`src/rtl/intersection_ctrl_if.sv`:
```
// intersection_ctrl_if: sensor/button inputs and lamp/status outputs of the intersection controller
interface intersection_ctrl_if;
  logic       tick;
  logic       side_req;
  logic       ped_btn;
  logic       main_r;
  logic       main_y;
  logic       main_g;
  logic       side_r;
  logic       side_y;
  logic       side_g;
  logic       walk;
  logic       ped_pending;
  logic [2:0] phase;
  modport master (
    output tick, side_req, ped_btn,
    input  main_r, main_y, main_g, side_r, side_y, side_g, walk, ped_pending, phase
  );
  modport slave (
    input  tick, side_req, ped_btn,
    output main_r, main_y, main_g, side_r, side_y, side_g, walk, ped_pending, phase
  );
endinterface

```
`src/rtl/intersection_ctrl.sv`:
```
// intersection_ctrl: main/side road right-of-way FSM with yellow, all-red clearance and pedestrian walk
module intersection_ctrl #(
  parameter int MIN_GREEN = 100,
  parameter int SIDE_MIN  = 50,
  parameter int SIDE_MAX  = 200,
  parameter int YELLOW    = 30,
  parameter int ALL_RED   = 10,
  parameter int WALK      = 40,
  parameter int CW        = 9
) (
  input logic clk,
  input logic rst,
  intersection_ctrl_if.slave bus
);
  typedef enum logic [2:0] {MG = 3'd0, MY = 3'd1, AR1 = 3'd2, SG = 3'd3, SY = 3'd4, AR2 = 3'd5} state_t;
  localparam logic [CW-1:0] MG_X   = CW'(MIN_GREEN - 1);
  localparam logic [CW-1:0] Y_X    = CW'(YELLOW - 1);
  localparam logic [CW-1:0] AR_X   = CW'(ALL_RED - 1);
  localparam logic [CW-1:0] SMIN_X = CW'(SIDE_MIN - 1);
  localparam logic [CW-1:0] SMAX_X = CW'(SIDE_MAX - 1);
  localparam logic [CW-1:0] WALK_L = CW'(WALK);
  state_t        state_q, state_d;
  logic [CW-1:0] el_q, el_d;
  logic          ped_q, ped_d;
  logic          wc_q, wc_d;
  logic [6:0]    out_q, out_d;
  logic          enter_sg;
  // next phase: exits are taken only on tick at the listed elapsed counts; illegal codes fall to AR2
  always_comb begin
    state_d = state_q;
    case (state_q)
      MG:      state_d = (bus.tick && el_q >= MG_X && (bus.side_req || ped_q)) ? MY : MG;
      MY:      state_d = (bus.tick && el_q == Y_X) ? AR1 : MY;
      AR1:     state_d = (bus.tick && el_q == AR_X) ? SG : AR1;
      SG:      state_d = (bus.tick && el_q >= SMIN_X && (!bus.side_req || el_q == SMAX_X)) ? SY : SG;
      SY:      state_d = (bus.tick && el_q == Y_X) ? AR2 : SY;
      AR2:     state_d = (bus.tick && el_q == AR_X) ? MG : AR2;
      default: state_d = AR2;
    endcase
  end
  // elapsed counter, pedestrian latch/walk capture and lamp decode of the next phase
  always_comb begin
    enter_sg = state_q == AR1 && state_d == SG;
    el_d     = state_d != state_q ? '0 : (bus.tick && el_q != '1) ? el_q + CW'(1) : el_q;
    ped_d    = enter_sg ? 1'b0 : ped_q | bus.ped_btn;
    wc_d     = enter_sg ? ped_q | bus.ped_btn : state_d == SG && wc_q;
    out_d    = {state_d inside {AR1, SG, SY, AR2}, state_d == MY, state_d == MG,
                state_d inside {MG, MY, AR1, AR2}, state_d == SY, state_d == SG,
                state_d == SG && wc_d && el_d < WALK_L};
  end
  // state and registered outputs; reset lands directly in main green
  always_ff @(posedge clk) begin
    if (rst) begin
      state_q <= MG;
      el_q    <= '0;
      ped_q   <= 1'b0;
      wc_q    <= 1'b0;
      out_q   <= 7'b0011000;
    end else begin
      state_q <= state_d;
      el_q    <= el_d;
      ped_q   <= ped_d;
      wc_q    <= wc_d;
      out_q   <= out_d;
    end
  end
  assign {bus.main_r, bus.main_y, bus.main_g, bus.side_r, bus.side_y, bus.side_g, bus.walk} = out_q;
  assign bus.ped_pending = ped_q;
  assign bus.phase       = state_q;
endmodule

```
`src/flat_wrapper.sv`:
```
// flat-port wrapper written by rule: the top's interface ports become plain ports
module intersection_ctrl_flat 
#(
  parameter int MIN_GREEN = 100,
  parameter int SIDE_MIN  = 50,
  parameter int SIDE_MAX  = 200,
  parameter int YELLOW    = 30,
  parameter int ALL_RED   = 10,
  parameter int WALK      = 40,
  parameter int CW        = 9
)
  (clk, rst, bus_tick, bus_side_req, bus_ped_btn, bus_main_r, bus_main_y, bus_main_g, bus_side_r, bus_side_y, bus_side_g, bus_walk, bus_ped_pending, bus_phase);
  intersection_ctrl_if bus_i ();
  input logic clk;
  input logic rst;
  input wire logic [$bits(bus_i.tick)-1:0] bus_tick;
  input wire logic [$bits(bus_i.side_req)-1:0] bus_side_req;
  input wire logic [$bits(bus_i.ped_btn)-1:0] bus_ped_btn;
  output wire logic [$bits(bus_i.main_r)-1:0] bus_main_r;
  output wire logic [$bits(bus_i.main_y)-1:0] bus_main_y;
  output wire logic [$bits(bus_i.main_g)-1:0] bus_main_g;
  output wire logic [$bits(bus_i.side_r)-1:0] bus_side_r;
  output wire logic [$bits(bus_i.side_y)-1:0] bus_side_y;
  output wire logic [$bits(bus_i.side_g)-1:0] bus_side_g;
  output wire logic [$bits(bus_i.walk)-1:0] bus_walk;
  output wire logic [$bits(bus_i.ped_pending)-1:0] bus_ped_pending;
  output wire logic [$bits(bus_i.phase)-1:0] bus_phase;
  assign bus_i.tick = bus_tick;
  assign bus_i.side_req = bus_side_req;
  assign bus_i.ped_btn = bus_ped_btn;
  assign bus_main_r = bus_i.main_r;
  assign bus_main_y = bus_i.main_y;
  assign bus_main_g = bus_i.main_g;
  assign bus_side_r = bus_i.side_r;
  assign bus_side_y = bus_i.side_y;
  assign bus_side_g = bus_i.side_g;
  assign bus_walk = bus_i.walk;
  assign bus_ped_pending = bus_i.ped_pending;
  assign bus_phase = bus_i.phase;
  intersection_ctrl #(.MIN_GREEN(MIN_GREEN), .SIDE_MIN(SIDE_MIN), .SIDE_MAX(SIDE_MAX), .YELLOW(YELLOW), .ALL_RED(ALL_RED), .WALK(WALK), .CW(CW)) u_core (.clk(clk), .rst(rst), .bus(bus_i));
endmodule
```
`config.mk`:
```
export PLATFORM = ihp-sg13g2
export DESIGN_NAME = intersection_ctrl_flat
export DESIGN_NICKNAME = d
export VERILOG_FILES = /design/src/rtl/intersection_ctrl_if.sv /design/src/rtl/intersection_ctrl.sv /design/src/flat_wrapper.sv
export SDC_FILE = /design/constraint.sdc
export NUM_CORES = 1
export LEC_CHECK = 0
export ABC_AREA = 1
export ABC_CLOCK_PERIOD_IN_PS = 1350
export BUFFER_PORTS_ARGS = -buffer_cell sg13g2_buf_2
export CAP_MARGIN = 20
export CORE_UTILIZATION = 50
export CTS_CLUSTER_DIAMETER = 120
export DETAILED_ROUTE_END_ITERATION = 8
export PLACE_DENSITY_LB_ADDON = 0.1
export SETUP_SLACK_MARGIN = 0.1
export SLEW_MARGIN = 40
export SYNTH_ARGS = -nofsm -noshare
export SYNTH_HDL_FRONTEND = slang
export SYNTH_SLANG_ARGS = --single-unit
export TNS_END_PERCENT = 10
```
`constraint.sdc`:
```
create_clock -name clk -period 1.35 [get_ports clk]
set_input_delay 0.27 -clock clk [delete_from_list [all_inputs] [get_ports clk]]
set_output_delay 0.27 -clock clk [all_outputs]
set_load 0.02 [all_outputs]
```
# Word-level counts from Yosys, hierarchy flattened
# Index checks and enable logic that the tools add are counted.
# op_classes
shift,0
mux,10
reduce_logical,19
n_eq_ne,15
mul,0
addsub,1
n_div,0
bitwise,1
n_lt_le_gt_ge,3
# op_table
cell,n
$mux 9,2
$pmux 3 s6,1
$eq 3x2->1 const B,4
$eq 3x3->1 const B,4
$logic_and 1x1->1,11
$add 9x1->9 const B,1
$eq 9x4->1 const B,1
$eq 9x5->1 const B,1
$eq 9x8->1 const B,1
$ge 9x6->1 const B,1
$ge 9x7->1 const B,1
$lt 9x6->1 const B,1
$ne 9x9->1 const B,1
$reduce_bool 4->1,2
$eq 3x1->1 const B,2
$logic_not 3->1,2
$mux 3,2
$mux 1,4
$ne 3x3->1,1
$logic_or 1x1->1,2
$mux 2,1
$reduce_or 2->1,1
$logic_not 1->1,1
$or 1x1->1,1
# word_totals
rom_bits,0
in_bits,5
latchBits,0
ff_bits,21
memories,0
ram_bits,0

# Logic depth before layout (Yosys ltp)
# Gate-level depths: netlist (run 1).
# logic_depth
word_depth,10
mapped_depth,14

# Least setup slack after synthesis (run 1)
# Ideal clock, no wire load.
# synth_timing
path_kind,input -> register
start,input bus_tick
end,register u_core.el_q[0]
path_buffers,1
path_stages,13
slack_ns,0.156
required_ns,1.225
arrival_time_ns,1.069
cell_sequence,inv_4 -> nor2_2 -> nand2_2 -> nor2_2 -> nand2_1 -> nand2_1 -> nand2_2 -> a21oi_2 -> nand3_1 -> nand2_2 -> nand3_1 -> buf_4 -> nor3_2
# synth_via
elab_chain_cells,6
# synth_rtl
item,line_no,source
start: declaration,flat_wrapper.sv:16,input wire logic [$bits(bus_i.tick)-1:0] bus_tick;
"$logic_and 1x1->1, on equally long branches (2 in series)","intersection_ctrl.sv:35, intersection_ctrl.sv:32",
$mux 3 / $mux 1 (equally long branches),"intersection_ctrl.sv:35, intersection_ctrl.sv:32",
$pmux 3 s6,intersection_ctrl.sv:31,case (state_q)
$ne 3x3->1,intersection_ctrl.sv:44,el_d = state_d != state_q ? '0 : (bus.tick && el_q != '1) ? el_q + CW'(1) : el_q;
$mux 9 (*),intersection_ctrl.sv:44,
end signal: assignment,intersection_ctrl.sv:61,el_q <= el_d;
end: declaration,intersection_ctrl.sv:23,"logic [CW-1:0] el_q, el_d;"
# Mark *: on every way between the ends. The rest lies on a longest branch, timed or not.
# A chain may end at the register's enable or synchronous reset.

# Final worst setup path (run 1)
# layout_timing
start,register u_core.state_q[1] (netlist: u_core.bus.phase[1])
end,register u_core.out_q[5]
# layout_via
elab_chain_cells,3
# layout_rtl
item,line_no,source
start: declaration,intersection_ctrl.sv:22,"state_t state_q, state_d;"
start signal: assignment,intersection_ctrl.sv:60,state_q <= state_d;
"$eq 3x3->1, or another cell as far along",intersection_ctrl.sv:31,
$pmux 3 s6 (*),intersection_ctrl.sv:31,
$eq 3x1->1 (*),intersection_ctrl.sv:47,"out_d = {state_d inside {AR1, SG, SY, AR2}, state_d == MY, state_d == MG,"
end signal: assignment,intersection_ctrl.sv:64,out_q <= out_d;
end: declaration,intersection_ctrl.sv:26,"logic [6:0] out_q, out_d;"
# Marks and branches as above.

==> impl_metrics.env, run 1 <==
export IMPL_synth_comb_area_leader="simple AND/OR/NAND/NOR gates"
export IMPL_cts_hold_buffers=0
export IMPL_cap_violations=0
export IMPL_power_w=0.001108
export IMPL_drv_fanout=0
export IMPL_power_internal_w=0.0009341
export IMPL_core_area_um2=4257
export IMPL_grt_pass1_wl_um=6408
export IMPL_worstSetupStartpointType="flop"
export IMPL_yosys_warnings=1
export IMPL_tightest_slew_ns=0.2642
export IMPL_pwr_share_clk_pct=19.8
export IMPL_netlist_area_um2=2224
export IMPL_power_switching_w=0.0001734
export IMPL_outcome="complete, no violations"
export IMPL_final_util_pct=65.52
export IMPL_root_buffer="buf_2"
export IMPL_n_fill_cell=240
export IMPL_most_common_layout_cells="buf_1 (27), tiehi (21), nor2_1 (20), buf_2 (20), nand2_1 (19)"
export IMPL_synthSimpleGateAreaFrac_pct=39.80
export IMPL_ys_seq_area_share_pct=46.25
export IMPL_final_common_cell="buf_1"
export IMPL_clock_sinks=21
export IMPL_wl_per_cell_um=17.32
export IMPL_port_buffers=15
export IMPL_clock_path_buffers=2
export IMPL_drtIter0Drc=65
export IMPL_die_area_um2=10340
export IMPL_routed_wl_um=3828
export IMPL_switching_share_pct=15.65
export IMPL_die_w_um=101.7
export IMPL_drive_above_1_share_pct=30.77
export IMPL_hold_viol_final=0
export IMPL_grt_overflow=0
export IMPL_dr_pass1_iters=4
export IMPL_synthFlopType="dfrbpq_1"
export IMPL_clk_latency_ns=0.21
export IMPL_cp_required_ns=1.42
export IMPL_worstPathArrival_ns=1.39
export IMPL_netlist_instances=152
export IMPL_path_common_cell="buf_1"
export IMPL_route_vias_total=1094
export IMPL_cts_tree="done"
export IMPL_synth_compound_area_share_pct=5.302
export IMPL_htree_num_levels=2
export IMPL_drc=0
export IMPL_holdCritPathClass="primary input to flop"
export IMPL_synth_cell_types=25
export IMPL_postRouteAntennaNets=0
export IMPL_p_leak_nw=101.0
export IMPL_viasPerCell=4.950
export IMPL_die_height_um=101.7
export IMPL_gr_usage_all_layers_pct=5.638
export IMPL_peakVddDrop_v=0.003951
export IMPL_crit_chain="inv_1 > nand2_1 > nor2_1 > nand2_1 > buf_1 > buf_1 > buf_1 > buf_1 > buf_1 > buf_1 > buf_1 > buf_1 > a21oi_1"
export IMPL_cp_max_fo=4
export IMPL_p_seq_share_pct=75.8
export IMPL_fin_crit_sh_pct=98.08
export IMPL_max_freq_ghz=0.7553
export IMPL_first_global_vias=1117
export IMPL_fin_crit_ns=1.324
export IMPL_cts_clk_slew_worst_paths_ns=0.08
export IMPL_cts_made_buffers=5
export IMPL_slew_violations=0
export IMPL_cp_end_kind="flop"
export IMPL_hpwlAfterDp_um=2914
export IMPL_rsz0062_at_grt="true"
export IMPL_setup_viol_count_final=0
export IMPL_combPwrFrac_pct=4.4
export IMPL_muxShareOfSynthArea_pct=0
export IMPL_pin_count=16
export IMPL_worst_setup_path_type="flop to flop"
export IMPL_power_density_nw_per_um2=397.2
export IMPL_rows=17
export IMPL_place_gp_congestion=0.4714
export IMPL_syn_area_per_cell_um2=14.63
export IMPL_grt_antenna_before_repair=0
export IMPL_fin_nets=225
export IMPL_start_util_pct=52.26
export IMPL_cpMaxStageDelayCell="dfrbpq_2"
export IMPL_max_stage_delay_ns=0.22
export IMPL_n_tap_cell=0
export IMPL_slew_headroom_pct=89.47
export IMPL_synth_seq_cells=21
export IMPL_diodes=0
export IMPL_syn_to_final_growth_pct=25.37
export IMPL_synth_xor_area_share_pct=2.610
export IMPL_skew_ns=0.01987
export IMPL_grt_max_degree=8
## path summary, 6_finish.rpt
| kind | endpoint | depth (start not counted) | slack [ns] | start |
|---|---|---|---|---|
| max | u_core.out_q[5] | 13 | 0.03 | u_core.bus.phase[1] |
| min | u_core.el_q[6] | 2 | 0.22 | rst |
| max reg2reg | u_core.out_q[5] | 13 | 0.03 | u_core.bus.phase[1] |
| min reg2reg | u_core.wc_q | 2 | 0.33 | u_core.wc_q |
## per-layer routing
metal / routed length, µm / global-route usage (%) / share of wire, % / vias up
Metal1: - / - / - / 613
Metal2: 2141 / 15.41 / 56 / 451
Metal3: 1551 / 8.156 / 41 / 28
Metal4: 125 / 0 / 3.3 / 2
Metal5: 9 / 0 / 0.24 / -
## sequential cells by signal (all words and copies together), names as in the netlist
| register | cells |
|---|---|
| u_core.out_q | 7 |
| u_core.el_q | 9 |
| u_core.wc_q | 1 |
| u_core.bus.phase | 3 |
| u_core.bus.ped_pending | 1 |
## power by group through the flow
stage	Sequential, W	Combinational [W]	Clock [W]
6_report	0.000840	0.0000488	0.000219
5_1_grt	0.000837	0.0000551	0.000259
4_1_cts	0.000838	0.0000477	0.000233
3_5_place_dp	0.000854	0.0000463	0
3_3_place_gp	0.000853	0.0000453	0
2_1_floorplan	0.000853	0.0000323	0
## kinds of logic after synthesis
group                     Yosys count
xor gates and xnor gates            4
and+or+nand+nor                    98
buffers and inverters              16
DFF                                21
other                               1
AOI/OAI and AO/OA                  12
## Yosys cell counts (3+ instances only)
cell	instances	area share, %
nand2_1	20	6.5
a21oi_1	8	3.3
nor3_1	7	2.9
nand2_2	11	5.4
nand3_1	11	4.5
xnor2_1	4	2.6
nor2_1	20	6.5
dfrbpq_1	21	46
inv_2	3	0.98
nor2_2	12	5.9
inv_4	3	1.5
inv_1	8	2.0
nor2b_1	3	1.2
nand2b_1	4	1.6
and2_1	3	1.2
## metrics by stage
stage / setup WS, ns / hold WS (ns) / TNS [ns] / cells / cell area [µm²]
after floorplan: 0.1556 / 0.2918 / 0 / 172 / 2370
after global placement: -0.04442 / 0.3146 / -0.2349 / 201 / 2600
after detailed placement: -0.04563 / 0.3219 / -0.2581 / 201 / 2600
after CTS: 0.04286 / 0.2135 / 0 / 221 / 2781
after global routing: -0.1010 / 0.1944 / -0.7570 / 221 / 2789
final: 0.02599 / 0.2218 / 0 / 221 / 2789
## what timing repair did
item | 4_1_cts | 5_1_grt
setup buffers | 12 | 0
setup endpoints to repair | 10 | 14
resized for setup | 11 | 2
pin swaps | 1 | 0
## critical path: cells and delay by family, from the launching register on
kind                   cells  cell delay [ns]
AO/OA/AOI/OAI              1             0.07
buffers and inverters      9             0.61
flip-flops                 1             0.22
AND/OR/NAND/NOR            3             0.29
## final cells by class
| type | instances | area (µm²) | share of cell area, % |
|---|---|---|---|
| sequential | 21 | 1045 | 37.48 |
| clock inverter | 3 | 16.33 | 0.5856 |
| tie | 21 | 152.4 | 5.465 |
| inverter | 14 | 97.98 | 3.513 |
| multi-input combinational | 114 | 1085 | 38.91 |
| clock buffer | 5 | 45.36 | 1.627 |
| timing repair buffer | 43 | 346.6 | 12.43 |
Power figures use the tool's default switching activity.
==> run 2, diff against run 1 <==
--- a/config.mk
+++ b/config.mk
@@ -12,7 +12,9 @@
 export CORE_UTILIZATION = 50
 export CTS_CLUSTER_DIAMETER = 120
 export DETAILED_ROUTE_END_ITERATION = 8
+export GPL_ROUTABILITY_DRIVEN = 0
 export PLACE_DENSITY_LB_ADDON = 0.1
+export RECOVER_POWER = 25
 export SETUP_SLACK_MARGIN = 0.1
 export SLEW_MARGIN = 40
 export SYNTH_ARGS = -nofsm -noshare
==> run 2 against run 1 <==
Net effect:
- sequential share of layout area up 0.12 points
- via count about the same
- critical path depth unchanged
- maximum frequency about the same
- final area down 0.33%
- non-clock buffer count unchanged
- register-to-register slack about the same
==> impl_metrics.env, run 2 (synthesis results as in run 1) <==
export IMPL_drc=0
export IMPL_grt_max_degree=8
export IMPL_fin_crit_sh_pct=98.09
export IMPL_rsz0062_at_grt="true"
export IMPL_power_w=0.001107
export IMPL_drtIter0Drc=55
export IMPL_diodes=0
export IMPL_drive_above_1_share_pct=28.51
export IMPL_cp_max_fo=4
export IMPL_slew_violations=0
export IMPL_cp_required_ns=1.42
export IMPL_worstSetupStartpointType="flop"
export IMPL_regMostFlops="u_core.el_q"
export IMPL_path_common_cell="buf_1"
export IMPL_fin_ws_ns=0.02584
export IMPL_r2r_slack_ns=0.03
export IMPL_clk_latency_ns=0.21
export IMPL_outcome="complete, no violations"
export IMPL_drv_fanout=0
export IMPL_worstPathArrival_ns=1.39
export IMPL_post_place_ws_ns=-0.04563
export IMPL_regToRegStartpoint="u_core.bus.phase[1]"
export IMPL_dr_pass1_iters=4
export IMPL_clock_path_buffers=2
export IMPL_clock_sinks=21
export IMPL_hold_viol_final=0
export IMPL_use_metal2_pct=15.41
export IMPL_route_vias_total=1095
export IMPL_critPathCapture="u_core.out_q[5]"
export IMPL_wl_per_cell_um=17.29
export IMPL_use_metal3_pct=8.156
export IMPL_cp_end_kind="flop"
export IMPL_cts_made_buffers=5
export IMPL_worst_setup_path_type="flop to flop"
export IMPL_cts_tree="done"
export IMPL_htree_num_levels=2
export IMPL_first_global_vias=1117
export IMPL_core_area_um2=4257
export IMPL_grt_overflow=0
export IMPL_p_leak_nw=100.6
export IMPL_max_stage_delay_ns=0.22
export IMPL_slew_headroom_pct=89.47
export IMPL_syn_to_final_growth_pct=24.96
export IMPL_largest_reg_flops=9
export IMPL_top_usage_layer="Metal2"
export IMPL_viasPerCell=4.955
export IMPL_grt_metal4_usage_pct=0
export IMPL_cpMaxStageDelayCell="dfrbpq_2"
export IMPL_root_buffer="buf_2"
export IMPL_final_common_cell="buf_1"
export IMPL_postRouteAntennaNets=0
export IMPL_hpwlAfterDp_um=2914
export IMPL_setup_viol_count_final=0
export IMPL_die_area_um2=10340
export IMPL_tightest_slew_ns=0.2642
export IMPL_routed_wl_um=3821
export IMPL_skew_ns=0.01965
export IMPL_reg2reg_to="u_core.out_q[5]"
export IMPL_n_fill_cell=243
export IMPL_r2r_cells=13
export IMPL_fin_setup_tns_ns=0
export IMPL_crit_chain="inv_1 > nand2_1 > nor2_1 > nand2_1 > buf_1 > buf_1 > buf_1 > buf_1 > buf_1 > buf_1 > buf_1 > buf_1 > a21oi_1"
export IMPL_pin_count=16
export IMPL_holdCritPathClass="primary input to flop"
export IMPL_cts_clk_slew_worst_paths_ns=0.08
export IMPL_final_util_pct=65.30
export IMPL_power_density_nw_per_um2=398.4
export IMPL_n_tap_cell=0
export IMPL_gr_usage_all_layers_pct=5.638
export IMPL_most_common_layout_cells="buf_1 (32), tiehi (21), nor2_1 (20), nand2_1 (19), buf_2 (15)"
export IMPL_cap_violations=0
export IMPL_die_w_um=101.7
export IMPL_crit_start="u_core.bus.phase[1]"
export IMPL_fin_crit_ns=1.324
export IMPL_fin_hold_ws_ns=0.2215
export IMPL_max_freq_ghz=0.7552
export IMPL_rows=17
export IMPL_grt_pass1_wl_um=6408
export IMPL_peakVddDrop_v=0.003950
export IMPL_grt_antenna_before_repair=0
export IMPL_die_height_um=101.7
export IMPL_port_buffers=15
export IMPL_start_util_pct=52.26
export IMPL_fin_nets=225
==> run 2: what timing repair did <==
| action | in CTS | in global routing |
|---|---|---|
| endpoints found under the setup margin | 10 | 14 |
| hold buffers | 0 | 0 |
| pin swaps | 1 | 0 |
| resized for setup | 11 | 2 |
| setup buffers | 12 | 0 |
| gates cloned | 0 | 0 |
==> run 2: area by class of cell <==
cell class | instances | area, µm² | area share, %
sequential | 21 | 1045 | 37.60
inverter | 14 | 97.98 | 3.525
clock inverter | 3 | 16.33 | 0.5875
timing repair buffer | 43 | 337.5 | 12.14
clock buffer | 5 | 45.36 | 1.632
tie | 21 | 152.4 | 5.483
multi-input combinational | 114 | 1085 | 39.03
==> run 2: worst min-delay path by stage <==
stage	start	end	cells past startpoint
2_1_floorplan	u_core.wc_q	u_core.wc_q	2
3_3_place_gp	u_core.wc_q	u_core.wc_q	2
3_5_place_dp	u_core.wc_q	u_core.wc_q	2
4_1_cts	rst	u_core.el_q[6]	2
5_1_grt	rst	u_core.el_q[6]	2
6_report	rst	u_core.el_q[6]	2
==> run 2: critical path, delay by kind of cell (launching register included) <==
family / cells / cell delay [ns]
AOI/OAI and AO/OA: 1 / 0.07
buffers and inverters: 9 / 0.61
DFF: 1 / 0.22
and+or+nand+nor: 3 / 0.29
==> run 2: per-stage QoR <==
| stage | instances | area (µm²) |
|---|---|---|
| after global placement | 201 | 2600 |
| after detailed placement | 201 | 2600 |
| after CTS | 221 | 2781 |
| after floorplan | 172 | 2370 |
| final | 221 | 2780 |
| after global routing | 221 | 2780 |
==> run 2: routing by layer <==
metal / up-vias / routed length [µm]
Metal4: 2 / 125
Metal5: - / 9
Metal1: 613 / -
Metal3: 28 / 1549
Metal2: 452 / 2137
==> run 2: where the power goes <==
part / total (W) / internal (W) / switching (W)
Clock: 0.000219 / 0.0000807 / 0.000138
Sequential: 0.000840 / 0.000835 / 0.00000489
Combinational: 0.0000488 / 0.0000184 / 0.0000304
Total: 0.00111 / 0.000934 / 0.000173
==> run 3, diff against run 2 <==
--- a/config.mk
+++ b/config.mk
@@ -10,9 +10,10 @@
 export BUFFER_PORTS_ARGS = -buffer_cell sg13g2_buf_2
 export CAP_MARGIN = 20
 export CORE_UTILIZATION = 50
+export CTS_BUF_LIST = sg13g2_buf_4
 export CTS_CLUSTER_DIAMETER = 120
 export DETAILED_ROUTE_END_ITERATION = 8
-export GPL_ROUTABILITY_DRIVEN = 0
+export GPL_ROUTABILITY_DRIVEN = 1
 export PLACE_DENSITY_LB_ADDON = 0.1
 export RECOVER_POWER = 25
 export SETUP_SLACK_MARGIN = 0.1
==> run 3 against run 2 <==
Net effect:
- the run now ends with negative setup slack unresolved
- register-to-register slack got worse by 0.03 ns
- sequential share of layout area fell by 1.7 points
- total power rose by 7.3%
- clock skew fell by 0.0078 ns
==> impl_metrics.env, run 3 (synthesis results as in run 1) <==
export IMPL_outcome="finished, violations left"
export IMPL_violations="negative setup slack"
export IMPL_n_fill_cell=231
export IMPL_drc=0
export IMPL_crit_chain="inv_4 > nand2_2 > nor2_2 > nand3_1 > buf_4 > nand2_2 > buf_1 > buf_1 > buf_1 > buf_1 > buf_1 > buf_1 > buf_1 > buf_1 > a21oi_1"
export IMPL_die_area_um2=10340
export IMPL_fin_crit_sh_pct=100.5
export IMPL_hpwlAfterDp_um=2914
export IMPL_path_delay_family="buffers and inverters"
export IMPL_postRouteAntennaNets=0
export IMPL_power_internal_w=0.001004
export IMPL_skew_ns=0.01187
export IMPL_min_delay_path_depth=2
export IMPL_worstSetupStartpointType="flop"
export IMPL_port_buffers=15
export IMPL_power_switching_w=0.0001843
export IMPL_grt_antenna_before_repair=0
export IMPL_drv_fanout=0
export IMPL_power_density_nw_per_um2=408.3
export IMPL_routed_wl_um=4078
export IMPL_fin_setup_tns_ns=-0.007218
export IMPL_route_vias_total=1183
export IMPL_fin_ws_ns=-0.007218
export IMPL_fin_hold_ws_ns=0.2239
export IMPL_regMostFlops="u_core.el_q"
export IMPL_wl_per_cell_um=17.81
export IMPL_path_common_cell="buf_1"
export IMPL_fin_nets=233
export IMPL_cts_tree="done"
export IMPL_cts_made_buffers=5
export IMPL_cp_num_cells=15
export IMPL_grt_overflow=0
export IMPL_setup_viol_count_final=1
export IMPL_cp_end_kind="flop"
export IMPL_slew_headroom_pct=89.60
export IMPL_p_seq_share_pct=71.1
export IMPL_cts_clk_slew_worst_paths_ns=0.04
export IMPL_rows=17
export IMPL_rsz0062_at_grt="true"
export IMPL_final_common_cell="buf_1"
export IMPL_grt_max_degree=8
export IMPL_peakVddDrop_v=0.005360
export IMPL_worstPathArrival_ns=1.43
export IMPL_slew_violations=0
export IMPL_holdCritPathClass="primary input to flop"
export IMPL_core_area_um2=4257
export IMPL_htree_num_levels=2
export IMPL_dr_pass1_iters=4
export IMPL_die_height_um=101.7
export IMPL_clock_sinks=21
export IMPL_cpMaxStageDelayCell="dfrbpq_2"
export IMPL_pin_count=16
export IMPL_start_util_pct=52.26
export IMPL_first_global_vias=1162
export IMPL_grt_pass1_wl_um=6652
export IMPL_combPwrFrac_pct=4.5
export IMPL_cp_max_fo=3
export IMPL_drtIter0Drc=57
export IMPL_r2r_cells=15
export IMPL_max_stage_delay_ns=0.20
export IMPL_drive_above_1_share_pct=31.88
export IMPL_critical_path_buf_inv_count=10
export IMPL_syn_to_final_growth_pct=30.83
export IMPL_viasPerCell=5.166
export IMPL_most_common_layout_cells="buf_1 (38), tiehi (21), nor2_1 (18), nand2_2 (16), nand2_1 (15)"
export IMPL_pwr_share_clk_pct=24.4
export IMPL_p_leak_nw=95.49
export IMPL_switching_share_pct=15.51
export IMPL_tightest_slew_ns=0.2607
export IMPL_clock_path_buffers=2
export IMPL_n_tap_cell=0
export IMPL_max_freq_ghz=0.7368
export IMPL_gr_usage_all_layers_pct=5.837
export IMPL_diodes=0
export IMPL_clk_latency_ns=0.20
export IMPL_cp_required_ns=1.42
export IMPL_die_w_um=101.7
export IMPL_fin_crit_ns=1.357
export IMPL_hold_viol_final=0
export IMPL_worst_setup_path_type="flop to flop"
export IMPL_place_gp_congestion=0.4714
export IMPL_cap_violations=0
export IMPL_largest_reg_flops=9
export IMPL_root_buffer="buf_4"
## run 3: cell count changes in the layout (fill, tap and decap cells not counted), sizes merged
cell,change
buf,+8
## run 3: routing by layer
metal   vias to the layer above  track usage [%]  wire, µm
Metal5                        -                0         0
Metal4                        0                0       217
Metal3                       45            8.465      1603
Metal2                      504            15.92      2257
Metal1                      634                -         -
## run 3: final timing paths
path	endpoint	slack (ns)	from
setup reg to reg	u_core.out_q[5]	-0.007	u_core.el_q[7]
hold reg to reg	u_core.wc_q	0.33	u_core.wc_q
setup / recovery	u_core.out_q[5]	-0.007	u_core.el_q[7]
hold / removal	u_core.el_q[6]	0.22	rst
## run 3: layout make-up
cell class | count | area, µm² | share of cell area, %
inverter | 14 | 99.79 | 3.429
tie | 21 | 152.4 | 5.237
multi-input combinational | 114 | 1110 | 38.15
sequential | 21 | 1045 | 35.91
timing repair buffer | 51 | 413.7 | 14.21
clock inverter | 3 | 16.33 | 0.5611
clock buffer | 5 | 72.58 | 2.494
## run 3: metrics by stage
step	area [µm²]	util, %	setup WS (ns)	std cells	power [W]
finish	2910	68.37	-0.007218	229	0.001188
detailed placement	2600	61.08	-0.04563	201	0.0008998
floorplan	2370	-	0.1556	172	0.0008855
global route	2910	68.37	-0.09009	229	0.001230
CTS	2854	67.05	0.06521	226	0.001195
global placement	2600	61.08	-0.04442	201	0.0008984
## run 3: repair_timing
item	4_1_cts	5_1_grt
gates resized for setup	12	11
setup buffers	17	3
hold buffers	0	0
pin swaps	9	13
setup endpoints to repair	9	14
## run 3: worst reg2reg max path, stage by stage (launching register included)
cell and delay, ns:
dfrbpq_2 0.20, inv_4 0.03, nand2_2 0.06, nor2_2 0.09, nand3_1 0.12, buf_4 0.11
nand2_2 0.04, buf_1 0.07, buf_1 0.07, buf_1 0.07, buf_1 0.06, buf_1 0.07
buf_1 0.07, buf_1 0.07, buf_1 0.06, a21oi_1 0.05
## run 3: power by group through the flow
stage	sequential [W]	clock, W	combinational [W]
floorplan	0.000853	0	0.0000323
CTS	0.000844	0.000301	0.0000490
global placement	0.000853	0	0.0000453
global route	0.000845	0.000326	0.0000593
detailed placement	0.000854	0	0.0000463
finish	0.000845	0.000290	0.0000529
